`src/rtl/pulse_train_tx.sv`:
```
// Burst generator of low-going pulses on data_out with programmable low/high widths,
// a forced-high gap after the burst, and a one-cycle done strobe.
module pulse_train_tx #(
    parameter int unsigned LOW_CYC  = 8,
    parameter int unsigned HIGH_CYC = 8,
    parameter int unsigned GAP_CYC  = 64,
    parameter int unsigned TIMER_W  = 16
) (
    input  logic       pll_inst1_CLKOUT0,
    input  logic [1:0] BTN,
    input  logic [3:0] burst_len,
    output logic       data_out,
    output logic       busy,
    output logic       done,
    output logic [3:0] LED,
    output logic       clk_out
);

    localparam logic [TIMER_W-1:0] TIMER_LOW  = TIMER_W'(LOW_CYC - 1);
    localparam logic [TIMER_W-1:0] TIMER_HIGH = TIMER_W'(HIGH_CYC - 1);
    localparam logic [TIMER_W-1:0] TIMER_GAP  = TIMER_W'(GAP_CYC - 1);
    localparam logic [TIMER_W-1:0] TIMER_ONE  = TIMER_W'(1);

    typedef enum logic [2:0] {
        S_IDLE,
        S_LOW,
        S_HIGH,
        S_GAP,
        S_DONE
    } state_t;

    logic clk;
    logic rst_n;
    logic start_btn;

    assign clk       = pll_inst1_CLKOUT0;
    assign rst_n     = BTN[0];
    assign start_btn = BTN[1];

    state_t             state, state_nxt;
    logic [TIMER_W-1:0] timer, timer_nxt;
    logic [3:0]         remaining, remaining_nxt;
    logic [3:0]         led_nxt;
    logic [1:0]         sync_q;
    logic               sync_d;
    logic               start_p;

    // Start pushbutton: two-flop synchroniser plus registered rising-edge detect
    always_ff @(posedge clk or negedge rst_n) begin
        if (!rst_n) begin
            sync_q  <= 2'b00;
            sync_d  <= 1'b0;
            start_p <= 1'b0;
        end else begin
            sync_q  <= {sync_q[0], start_btn};
            sync_d  <= sync_q[1];
            start_p <= sync_q[1] & ~sync_d;
        end
    end

    // Next-state, timer, pulse count and remaining-pulse bookkeeping
    always_comb begin
        state_nxt     = state;
        timer_nxt     = timer;
        remaining_nxt = remaining;
        led_nxt       = LED;
        case (state)
            S_IDLE: begin
                if (start_p) begin
                    remaining_nxt = burst_len;
                    led_nxt       = 4'd0;
                    if (burst_len == 4'd0) begin
                        state_nxt = S_GAP;
                        timer_nxt = TIMER_GAP;
                    end else begin
                        state_nxt = S_LOW;
                        timer_nxt = TIMER_LOW;
                    end
                end
            end
            S_LOW: begin
                if (timer == '0) begin
                    led_nxt       = LED + 4'd1;
                    remaining_nxt = remaining - 4'd1;
                    timer_nxt     = TIMER_HIGH;
                    state_nxt     = S_HIGH;
                end else begin
                    timer_nxt = timer - TIMER_ONE;
                end
            end
            S_HIGH: begin
                if (timer == '0) begin
                    if (remaining == 4'd0) begin
                        state_nxt = S_GAP;
                        timer_nxt = TIMER_GAP;
                    end else begin
                        state_nxt = S_LOW;
                        timer_nxt = TIMER_LOW;
                    end
                end else begin
                    timer_nxt = timer - TIMER_ONE;
                end
            end
            S_GAP: begin
                if (timer == '0) begin
                    state_nxt = S_DONE;
                end else begin
                    timer_nxt = timer - TIMER_ONE;
                end
            end
            S_DONE: begin
                state_nxt = S_IDLE;
            end
            default: begin
                state_nxt = S_IDLE;
            end
        endcase
    end

    // Outputs are registered from the next state so they align with the state flop
    always_ff @(posedge clk or negedge rst_n) begin
        if (!rst_n) begin
            state     <= S_IDLE;
            timer     <= '0;
            remaining <= 4'd0;
            LED       <= 4'd0;
            data_out  <= 1'b1;
            busy      <= 1'b0;
            done      <= 1'b0;
            clk_out   <= 1'b0;
        end else begin
            state     <= state_nxt;
            timer     <= timer_nxt;
            remaining <= remaining_nxt;
            LED       <= led_nxt;
            data_out  <= (state_nxt != S_LOW);
            busy      <= (state_nxt != S_IDLE);
            done      <= (state_nxt == S_DONE);
            clk_out   <= ~clk_out;
        end
    end

endmodule

```
`config.mk`:
```
export PLATFORM = ihp-sg13g2
export DESIGN_NAME = pulse_train_tx
export DESIGN_NICKNAME = d
export VERILOG_FILES = /design/src/rtl/pulse_train_tx.sv
export SDC_FILE = /design/constraint.sdc
export NUM_CORES = 1
export LEC_CHECK = 0
export BUFFER_PORTS_ARGS = -buffer_cell sg13g2_buf_2
export CORE_MARGIN = 22
export CORE_UTILIZATION = 52
export CTS_CLUSTER_DIAMETER = 30
export DETAILED_ROUTE_END_ITERATION = 16
export PLACE_DENSITY_LB_ADDON = 0.12
export SYNTH_ARGS = -nofsm -noshare
export SYNTH_HDL_FRONTEND = slang
export SYNTH_SLANG_ARGS = --single-unit
```
`constraint.sdc`:
```
create_clock -name pll_inst1_CLKOUT0 -period 1.5 [get_ports pll_inst1_CLKOUT0]
set_clock_uncertainty 0.15 [all_clocks]
set_input_delay 0.15 -clock pll_inst1_CLKOUT0 [delete_from_list [all_inputs] [get_ports pll_inst1_CLKOUT0]]
set_output_delay 0.15 -clock pll_inst1_CLKOUT0 [all_outputs]
set_load 0.05 [all_outputs]
```
==> impl_metrics.csv, run 1 <==
group,metric,value,unit
min_path,hold_path.class,"input pin to asynchronous set/reset pin",
placement,gp_congestion,0.4799,
synth,synth_comb_area_leader,"simple AND/OR/NAND/NOR gates",
route,route.metal3.wl,2418,um
setup_path,crit_path_frequent_cell,"buf_1",
final_layout,insertedDiodeCount,0,
sta,slew_headroom,88.88,%
sta,setup_viol,0,
route,drc,0,
final_layout,layoutNonFillerInstCount,251,
setup_path,critPathLaunchType,"flip-flop",
floorplan,die_y,121.1,um
route,routedLengthmetal2,2932,um
synth,ys_seq_area_share,53.84,%
synth,ys_types,30,
synth,synth-simple-area-share,24.17,%
global_routing,grt_pass1_vias,1505,
synth,synth_xor_area_share,2.346,%
route,wl_per_cell,21.83,um
sta,hold_violations,0,
placement,dp_cells,224,
pwr,power.density,450.9,nW/um^2
synth,synth_flop_cell,"dfrbpq_1",
setup_path,critPathBufInv,2,
pwr,peakVddDrop,4337,uV
route,via_per_inst,6.096,
sta,final-max-slew-violation-count,0,
setup_path,worst-setup-path-type,"flip-flop to flip-flop",
setup_path,cp_data_arrival_time,1360,ps
floorplan,initial_core_util,53.28,%
setup_path,critPathTopFamily,"simple AND/OR/NAND/NOR gates",
cts,cts_num_sinks,34,
setup_path,worstSetupEndpointType,"flip-flop",
synth,synth_fp_nets,190,
final_layout,fin_nets,254,
sta,period_share,94.02,%
sta,finalWorstSetupSlack,89.72,ps
route,vias,1530,
sta,worst_pin_slew,278.7,ps
cts,htree_num_levels,3,
cts,cts_tree,"built",
synth,synth_area_leader_cell,"dfrbpq_1",
run_status,status,"completed",
job,max_cap_violations,0,
floorplan,num_rows,20,
cts,cts_inserted_buffers,9,
synth,syn_inst,183,
floorplan,coreArea,5806,um^2
global_routing,grt_usage,5.579,%
placement,pre_cts_ws,-12.69,ps
placement,numPortBuffers,14,
sta,finalSetupTns,0,ps
setup_path,r2r-start,"timer[4]$_DFFE_PN0P_",
floorplan,die_w,121.1,um
sta,drv_fanout,0,
route,dr.max_layer_used,"Metal5",
setup_path,required,1450,ps
route,wirelength,5480,um
global_routing,grt.overflow.total,0,
synth,yosys.area.top_type_share,53.84,%
global_routing,grt_max_degree,9,
global_routing,grt_pass1_wl,8704,um
route,final_antenna_net_count,0,
synth,yosysWarnings,1,
cts,cts-root-buf,"buf_4",
sta,rsz0062_at_grt,"no",
setup_path,startpoint,"timer[4]$_DFFE_PN0P_",
cts,clockBufferDepth,2,
placement,hpwl,4023,um
sta,min_period,1410,ps
sta,holdWs,20.26,ps
final_layout,drive_gt1_share,15.54,%
cts,clkLatencyLatePin,230,ps
synth,syn_area,3094,um^2
synth,ys_ff_latch,34,
global_routing,antenna_found_initial,0,
setup_path,path_cells,"nor4_2, buf_1, and4_2, buf_1, nand3_1, xor2_1, nor2_1",
sta,max_freq,0.7091,GHz
cts,cts.clk_slew.worst_paths,40,ps
route,firstDrtPassIters,4,
setup_path,critical_path.max_stage_delay,270,ps
route,drt_iter0_drc,79,
synth,yosysMostFrequentCell,"dfrbpq_1",
setup_path,cp_max_fo,8,
synth,synth_area_per_cell,16.90,um^2
synth,synthTopCellsByCount,"dfrbpq_1, o21ai_1, nand2_1",
floorplan,die-area,14670,um^2
setup_path,slowest_stage,"and4_2",
synth,muxShareOfSynthArea,0.5865,%
route,wl_metal4,119,um
pwr,p_leak,0.1505,uW
floorplan,ios,15,
floorplan,nWellTaps,0,
synth,synth_compound_area_share,14.77,%
synth,synth_area_leaders,"dfrbpq_1, o21ai_1, nand2_1, nor2_1, a21oi_1",
final_layout,syn2layout_area_growth,20.12,%
[placed cells by master (no fill, tap or decap), types with 2 or more instances in the layout]
cell	synthesis	final
xnor2_1	3	3
o21ai_1	26	26
nand4_1	5	5
dlygate4sd3_1	0	2
nor4_1	7	3
or4_1	3	3
nor2_2	2	2
buf_2	0	18
nor2b_1	5	5
a21oi_2	2	2
and2_1	3	3
and3_1	2	2
buf_1	3	38
nor4_2	1	5
a21o_1	3	3
nand3_1	7	7
nor3_1	7	7
dfrbpq_1	34	33
inv_1	9	15
xor2_1	2	2
a22oi_1	5	5
nor2_1	15	15
buf_4	1	9
nand2_1	19	19
a21oi_1	11	11
[worst reg2reg max path, stage delays in order (launching register included)]
cell and delay, ps:
dfrbpq_1 190, nor4_2 180, buf_1 150, and4_2 270
buf_1 100, nand3_1 80, xor2_1 110, nor2_1 60
[routing by layer]
| metal | GRT usage (%) | up-vias |
|---|---|---|
| Metal3 | 8.848 | 27 |
| Metal2 | 14.16 | 680 |
| Metal4 | 0 | 4 |
| Metal5 | 0 | - |
| Metal1 | - | 819 |
[stage by stage]
step	total power, uW	instance area (um^2)	utilization (%)
after floorplan	1216	3094	-
after global placement	1236	3393	58.44
after CTS	1686	3602	62.03
final	1675	3716	64.00
after detailed placement	1237	3393	58.44
after global routing	1723	3716	64.00
[what timing repair did]
item / in CTS / in global routing
endpoints found under the setup margin: 6 / 20
hold endpoints to repair: 2 / 0
hold buffers: 2 / 0
setup buffers: 0 / 10
pin swaps: 0 / 6
gates resized for setup: 2 / 7
[sequential cells by signal, indices dropped and copies added (netlist names), 2 cells and up]
| signal | count |
|---|---|
| sync_q | 2 |
| timer | 16 |
| remaining | 4 |
| state | 2 |
| LED | 4 |
[kinds of logic (layout without fill, tap and decap cells)]
kind of cell | after synthesis | count (layout)
xor gates and xnor gates | 5 | 5
muxes | 1 | 1
buffers and inverters | 15 | 83
DFF | 34 | 34
and+or+nand+nor | 81 | 81
AOI/OAI and AO/OA | 47 | 47
[cell type report]
type                       count  area, um^2
fill                         298        2090
sequential                    34        1667
multi-input combinational    134        1341
timing repair buffer          59       495.3
clock buffer                   9       130.6
inverter                       9       48.99
clock inverter                 6       32.66
[where the power goes]
group          switching [uW]  internal (uW)
Clock                     216            231
Combinational            16.3           11.7
Sequential               2.18           1200
Total                     235           1440
[worst paths after layout]
| check | endpoint | slack [ps] | depth (start not counted) |
|---|---|---|---|
| setup reg to reg | LED[1]$_DFFE_PN0P_ | 90 | 7 |
| setup / recovery | LED[1]$_DFFE_PN0P_ | 90 | 7 |
| max in group asynchronous | busy$_DFF_PN0_ | 910 | 2 |
| hold / removal | sync_q[1]$_DFF_PN0_ | 20 | 1 |
| hold reg to reg | sync_q[1]$_DFF_PN0_ | 50 | 0 |
| min in group pll_inst1_CLKOUT0 | remaining[1]$_DFFE_PN0P_ | 20 | 3 |
Note: power is estimated with default switching activity, not from simulation.
==> run 2: changes to the inputs <==
==> constraint.sdc (replaced) <==
create_clock -name pll_inst1_CLKOUT0 -period 1.5 [get_ports pll_inst1_CLKOUT0]
set_clock_uncertainty 0.15 [all_clocks]
set_input_delay 0.45 -clock pll_inst1_CLKOUT0 [delete_from_list [all_inputs] [get_ports pll_inst1_CLKOUT0]]
set_output_delay 0.45 -clock pll_inst1_CLKOUT0 [all_outputs]
set_load 0.05 [all_outputs]
==> run 2 against run 1 <==
Against the previous run:
- sequential cell count did not move
- sequential share of layout area grew 1.4 points
- sequential power about the same
- count of clock-buffer cells in the layout unchanged
- utilization down 1.7 points
- die area stayed put
- via count fell by 3.7%
- final cell count is 4.8% lower
- register-to-register slack barely moved
- worst setup slack got worse by 13 ps
- combinational power fell by 11%
- critical path type unchanged
==> impl_metrics.csv, run 2 (synthesis results as in run 1) <==
group,metric,value,unit
sta,period_share,94.86,%
pwr,power,1676,uW
sta,rsz0062_at_grt,"yes",
placement,hpwl,4007,um
pwr,p_sw,237.9,uW
min_path,min_path_cells,0,
route,drt_iter0_drc,62,
route,wl_per_cell,22.69,um
sta,finalWorstSetupSlack,77.15,ps
global_routing,grt_pass1_wl,8683,um
global_routing,grt_pass1_vias,1505,
final_layout,syn2layout_area_growth,16.83,%
job,max_cap_violations,0,
final_layout,drive_gt1_share,17.99,%
cts,cts-root-buf,"buf_4",
pwr,peakVddDrop,6192,uV
run_status,status,"completed",
route,wirelength,5422,um
cts,htree_num_levels,3,
setup_path,cp_data_arrival_time,1370,ps
placement,pre_cts_ws,13.14,ps
min_path,hold_path.class,"flip-flop to flip-flop",
cts,cts_inserted_buffers,9,
sta,setup_viol,0,
pwr,comb_power_share,1.5,%
final_layout,largest_reg_flops,16,
setup_path,path_cells,"nor4_2, buf_2, nand4_1, buf_4, o21ai_1, buf_2, buf_1, a21oi_1, a21oi_1",
setup_path,cp_max_fo,5,
setup_path,r2r_cells,9,
pwr,power.density,463.7,nW/um^2
sta,hold_violations,0,
setup_path,worstSetupEndpointType,"flip-flop",
setup_path,worst-setup-path-type,"flip-flop to flip-flop",
placement,numPortBuffers,14,
floorplan,coreArea,5806,um^2
floorplan,nWellTaps,0,
route,firstDrtPassIters,4,
sta,slew_headroom,88.66,%
pwr,p_leak,0.1528,uW
pwr,power_frac_seq,71.6,%
setup_path,required,1450,ps
floorplan,die_w,121.1,um
placement,gp_congestion,0.4819,
pwr,internal_power,1438,uW
route,route.metal3.wl,2281,um
floorplan,ios,15,
setup_path,critical_path.max_stage_delay,190,ps
floorplan,num_rows,20,
cts,clkLatencyLatePin,220,ps
placement,dp_cells,216,
sta,final-max-slew-violation-count,0,
final_layout,largest_register,"timer",
setup_path,slowest_stage,"dfrbpq_2",
route,wl_metal4,134,um
route,via_per_inst,6.167,
final_layout,reg.largest.list,"timer x16, LED x4, remaining x4",
final_layout,fin_nets,242,
floorplan,initial_core_util,53.28,%
cts,clockBufferDepth,2,
global_routing,antenna_found_initial,0,
global_routing,grt.overflow.total,0,
cts,hold_buffers,0,
setup_path,critPathLaunchType,"flip-flop",
sta,finalSetupTns,0,ps
sta,drv_fanout,0,
route,dr.max_layer_used,"Metal4",
pwr,p_clk_share,26.9,%
route,final_antenna_net_count,0,
sta,max_freq,0.7028,GHz
final_layout,final_common_cell,"dfrbpq_1",
floorplan,die_y,121.1,um
route,routedLengthmetal2,3005,um
final_layout,layoutNonFillerInstCount,239,
global_routing,grt_usage,5.457,%
global_routing,grt_max_degree,9,
final_layout,layout_common_cells,"dfrbpq_1, o21ai_1, buf_1",
cts,cts.clk_slew.worst_paths,40,ps
route,drc,0,
sta,min_period,1423,ps
route,vias,1474,
sta,worst_pin_slew,284.4,ps
cts,cts_tree,"built",
cts,cts_num_sinks,34,
final_layout,insertedDiodeCount,0,
pwr,swShare,14.19,%
floorplan,die-area,14670,um^2
-- run 2: changes by cell type in the layout (fill, tap and decap cells not counted), sizes merged --
cell | before | now
buf | 66 | 56
dlygate4sd3 | 2 | 0
-- run 2: final cells by class --
class | instances | area [um^2]
inverter | 9 | 48.99
clock inverter | 6 | 32.66
sequential | 34 | 1671
clock buffer | 9 | 130.6
fill | 312 | 2192
multi-input combinational | 134 | 1328
timing repair buffer | 47 | 402.8
-- run 2: layer usage --
layer / vias to the layer above / GRT usage, %
Metal4: 0 / 0
Metal3: 25 / 8.524
Metal5: - / 0
Metal1: 788 / -
Metal2: 661 / 14.02
-- run 2: power groups by stage --
stage / sequential [uW] / clock (uW) / combinational [uW]
detailed placement: 1210 / 0 / 25.1
global route: 1200 / 499 / 28.0
finish: 1200 / 451 / 25.0
floorplan: 1210 / 0 / 3.74
global placement: 1210 / 0 / 24.7
CTS: 1200 / 463 / 25.4
-- run 2: critical path, delay by kind of cell (launching register included) --
kind / cells / cell delay, ps
simple gates: 2 / 270
buf+inv: 4 / 440
compound gates: 3 / 240
flops: 1 / 190
-- run 2: repair_timing --
item,in CTS,in global routing
gates cloned,0,0
pin swaps,0,4
endpoints found under the setup margin,2,15
setup buffers,0,8
resized for setup,1,9
-- run 2: worst paths after layout --
kind / from / end / slack (ps)
setup reg to reg: timer[12]$_DFFE_PN0P_ / remaining[1]$_DFFE_PN0P_ / 80
setup / recovery: timer[12]$_DFFE_PN0P_ / remaining[1]$_DFFE_PN0P_ / 80
hold reg to reg: sync_q[0]$_DFF_PN0_ / sync_q[1]$_DFF_PN0_ / 50
min in group asynchronous: BTN[0] / sync_q[1]$_DFF_PN0_ / 340
max in group asynchronous: BTN[0] / start_p$_DFF_PN0_ / 630
hold / removal: sync_q[0]$_DFF_PN0_ / sync_q[1]$_DFF_PN0_ / 50
-- run 2: per-stage QoR --
step	area [um^2]	util, %	hold WS, ps
2_1_floorplan	3094	-	33.58
3_3_place_gp	3348	57.66	40.49
3_5_place_dp	3348	57.66	37.92
4_1_cts	3513	60.50	51.17
5_1_grt	3614	62.25	51.35
6_report	3614	62.25	46.95
==> run 3: changes to the inputs <==
--- a/config.mk
+++ b/config.mk
@@ -7,7 +7,7 @@
 export LEC_CHECK = 0
 export BUFFER_PORTS_ARGS = -buffer_cell sg13g2_buf_2
 export CORE_MARGIN = 22
-export CORE_UTILIZATION = 52
+export CORE_UTILIZATION = 38
 export CTS_CLUSTER_DIAMETER = 30
 export DETAILED_ROUTE_END_ITERATION = 16
 export PLACE_DENSITY_LB_ADDON = 0.12
==> run 3 against run 2 <==
Against the previous run:
- utilization decreased by 15 points
- fmax rose by 1.6%
- sequential power barely moved
- first-iteration DRC count is 3.2% lower
- total power shrank 0.23%
- critical path depth shrank 1
- hold slack worse by 1.2 ps
- non-clock buffer count is 3 higher
- clock power is 0.9% lower
- wire length grew 2.0%
- register-to-register slack better by 20 ps
- combinational power is 3% higher
- critical path type unchanged
- largest power group unchanged
==> impl_metrics.csv, run 3 (synthesis results as in run 1) <==
group,metric,value,unit
run_status,status,"completed",
sta,worst_pin_slew,282.2,ps
final_layout,fin_nets,245,
setup_path,slowest_stage,"dfrbpq_2",
setup_path,worstSetupEndpointType,"flip-flop",
route,wl_metal4,101,um
pwr,peakVddDrop,2464,uV
cts,htree_num_levels,3,
sta,period_share,93.33,%
sta,setup_viol,0,
final_layout,utilization,46.94,%
pwr,p_clk_share,26.7,%
sta,finalWorstSetupSlack,100.0,ps
setup_path,crit_path_frequent_cell,"buf_8",
floorplan,nWellTaps,0,
global_routing,grt_max_degree,9,
setup_path,critPathTopFamily,"simple AND/OR/NAND/NOR gates",
setup_path,path_cells,"nor4_2, nand4_1, buf_4, o21ai_1, buf_8, buf_8, a21o_1, a22oi_1",
setup_path,critical_path.max_stage_delay,210,ps
setup_path,worst-setup-path-type,"flip-flop to flip-flop",
floorplan,coreArea,7804,um^2
pwr,comb_power_share,1.5,%
min_path,hp-start,"sync_q[0]$_DFF_PN0_",
cts,clkLatencyLatePin,220,ps
sta,finalSetupTns,0,ps
route,final_antenna_net_count,0,
job,max_cap_violations,0,
placement,pre_cts_ws,19.42,ps
final_layout,layout_common_cells,"dfrbpq_1, buf_1, o21ai_1",
route,routedLengthmetal2,3000,um
setup_path,critPathBufInv,3,
setup_path,cp_max_fo,8,
sta,final-max-slew-violation-count,0,
floorplan,die_y,134.2,um
cts,cts_num_sinks,34,
floorplan,initial_core_util,39.64,%
pwr,internal_power,1438,uW
setup_path,critPathLaunchType,"flip-flop",
floorplan,die_w,134.2,um
final_layout,syn2layout_area_growth,18.42,%
final_layout,insertedDiodeCount,0,
route,firstDrtPassIters,4,
cts,cts_inserted_buffers,9,
route,via_per_inst,6.157,
final_layout,largest_reg_flops,16,
pwr,swShare,13.96,%
sta,slew_headroom,88.74,%
final_layout,largest_register,"timer",
sta,min_period,1400,ps
global_routing,grt.overflow.total,0,
route,wirelength,5529,um
final_layout,final_common_cell,"dfrbpq_1",
floorplan,die-area,18020,um^2
pwr,p_sw,233.4,uW
route,drc,0,
pwr,power_frac_seq,71.8,%
cts,cts.clk_slew.worst_paths,40,ps
placement,numPortBuffers,14,
route,drt_iter0_drc,60,
setup_path,startpoint,"timer[1]$_DFFE_PN0P_",
cts,cts_tree,"built",
route,wl_per_cell,22.85,um
route,vias,1490,
final_layout,drive_gt1_share,17.36,%
sta,hold_violations,0,
sta,drv_fanout,0,
setup_path,cp_data_arrival_time,1350,ps
cts,hold_buffers,0,
route,route.metal3.wl,2413,um
setup_path,required,1450,ps
pwr,p_leak,0.2753,uW
sta,rsz0062_at_grt,"no",
sta,max_freq,0.7143,GHz
final_layout,reg.largest.list,"timer x16, LED x4, remaining x4",
floorplan,ios,15,
pwr,power.density,456.5,nW/um^2
global_routing,grt_pass1_vias,1454,
global_routing,antenna_found_initial,0,
placement,hpwl,4107,um
global_routing,grt_pass1_wl,8719,um
cts,cts-root-buf,"buf_4",
setup_path,r2r-start,"timer[1]$_DFFE_PN0P_",
cts,clockBufferDepth,2,
global_routing,grt_usage,4.473,%
placement,gp_congestion,0.4744,
floorplan,num_rows,23,
min_path,hold_path.class,"flip-flop to flip-flop",
==> run 3: cell count changes in the layout (fill, tap and decap cells not counted) <==
cell	change
buf_1	+3
buf_2	-2
buf_8	+2
dfrbpq_1	+1
dfrbpq_2	-1
==> run 3: worst reg2reg max path: stages, from the launching register on <==
cell and delay (ps):
dfrbpq_2 210, nor4_2 180, nand4_1 160, buf_4 120
o21ai_1 130, buf_8 120, buf_8 70, a21o_1 70
a22oi_1 60
==> run 3: path summary, 6_finish.rpt <==
check / end / depth (start not counted) / slack [ps]
hold / removal: sync_q[1]$_DFF_PN0_ / 0 / 50
setup / recovery: timer[1]$_DFFE_PN0P_ / 8 / 100
min in group asynchronous: timer[8]$_DFFE_PN0P_ / 1 / 320
max in group asynchronous: timer[4]$_DFFE_PN0P_ / 2 / 640
hold reg to reg: sync_q[1]$_DFF_PN0_ / 0 / 50
setup reg to reg: timer[1]$_DFFE_PN0P_ / 8 / 100
==> run 3: stage by stage <==
step	power (uW)	instance area [um^2]	hold WS, ps	cells
floorplan	1216	3094	33.58	183
global placement	1238	3424	34.43	222
detailed placement	1238	3424	36.33	222
CTS	1687	3587	47.06	237
global route	1734	3663	52.48	242
finish	1672	3663	45.70	242
==> run 3: final cells by class <==
class	count	area [um^2]
Fill cell	471	4140
Clock inverter	6	32.66
Clock buffer	9	130.6
Inverter	9	48.99
Multi-Input combinational cell	134	1328
Sequential cell	34	1669
Timing Repair Buffer	50	453.6
==> run 3: per-layer routing <==
layer   share of wire, %  vias to the layer above  GRT usage (%)
Metal3                44                       24          6.901
Metal2                54                      668          11.59
Metal4               1.8                        4              0
Metal5              0.24                        -              0
Metal1                 -                      794              -
==> run 3: power groups by stage <==
stage	sequential, uW	clock [uW]	combinational, uW
2_1_floorplan	1210	0	3.74
3_3_place_gp	1210	0	25.5
3_5_place_dp	1210	0	25.8
4_1_cts	1200	462	26.1
5_1_grt	1200	508	28.1
6_report	1200	447	25.7
==> run 3: timing repair <==
action / in CTS / in global routing
setup endpoints to repair: 0 / 17
setup buffers: 0 / 6
endpoints found under the hold margin: 0 / 0
gates resized for setup: 0 / 7
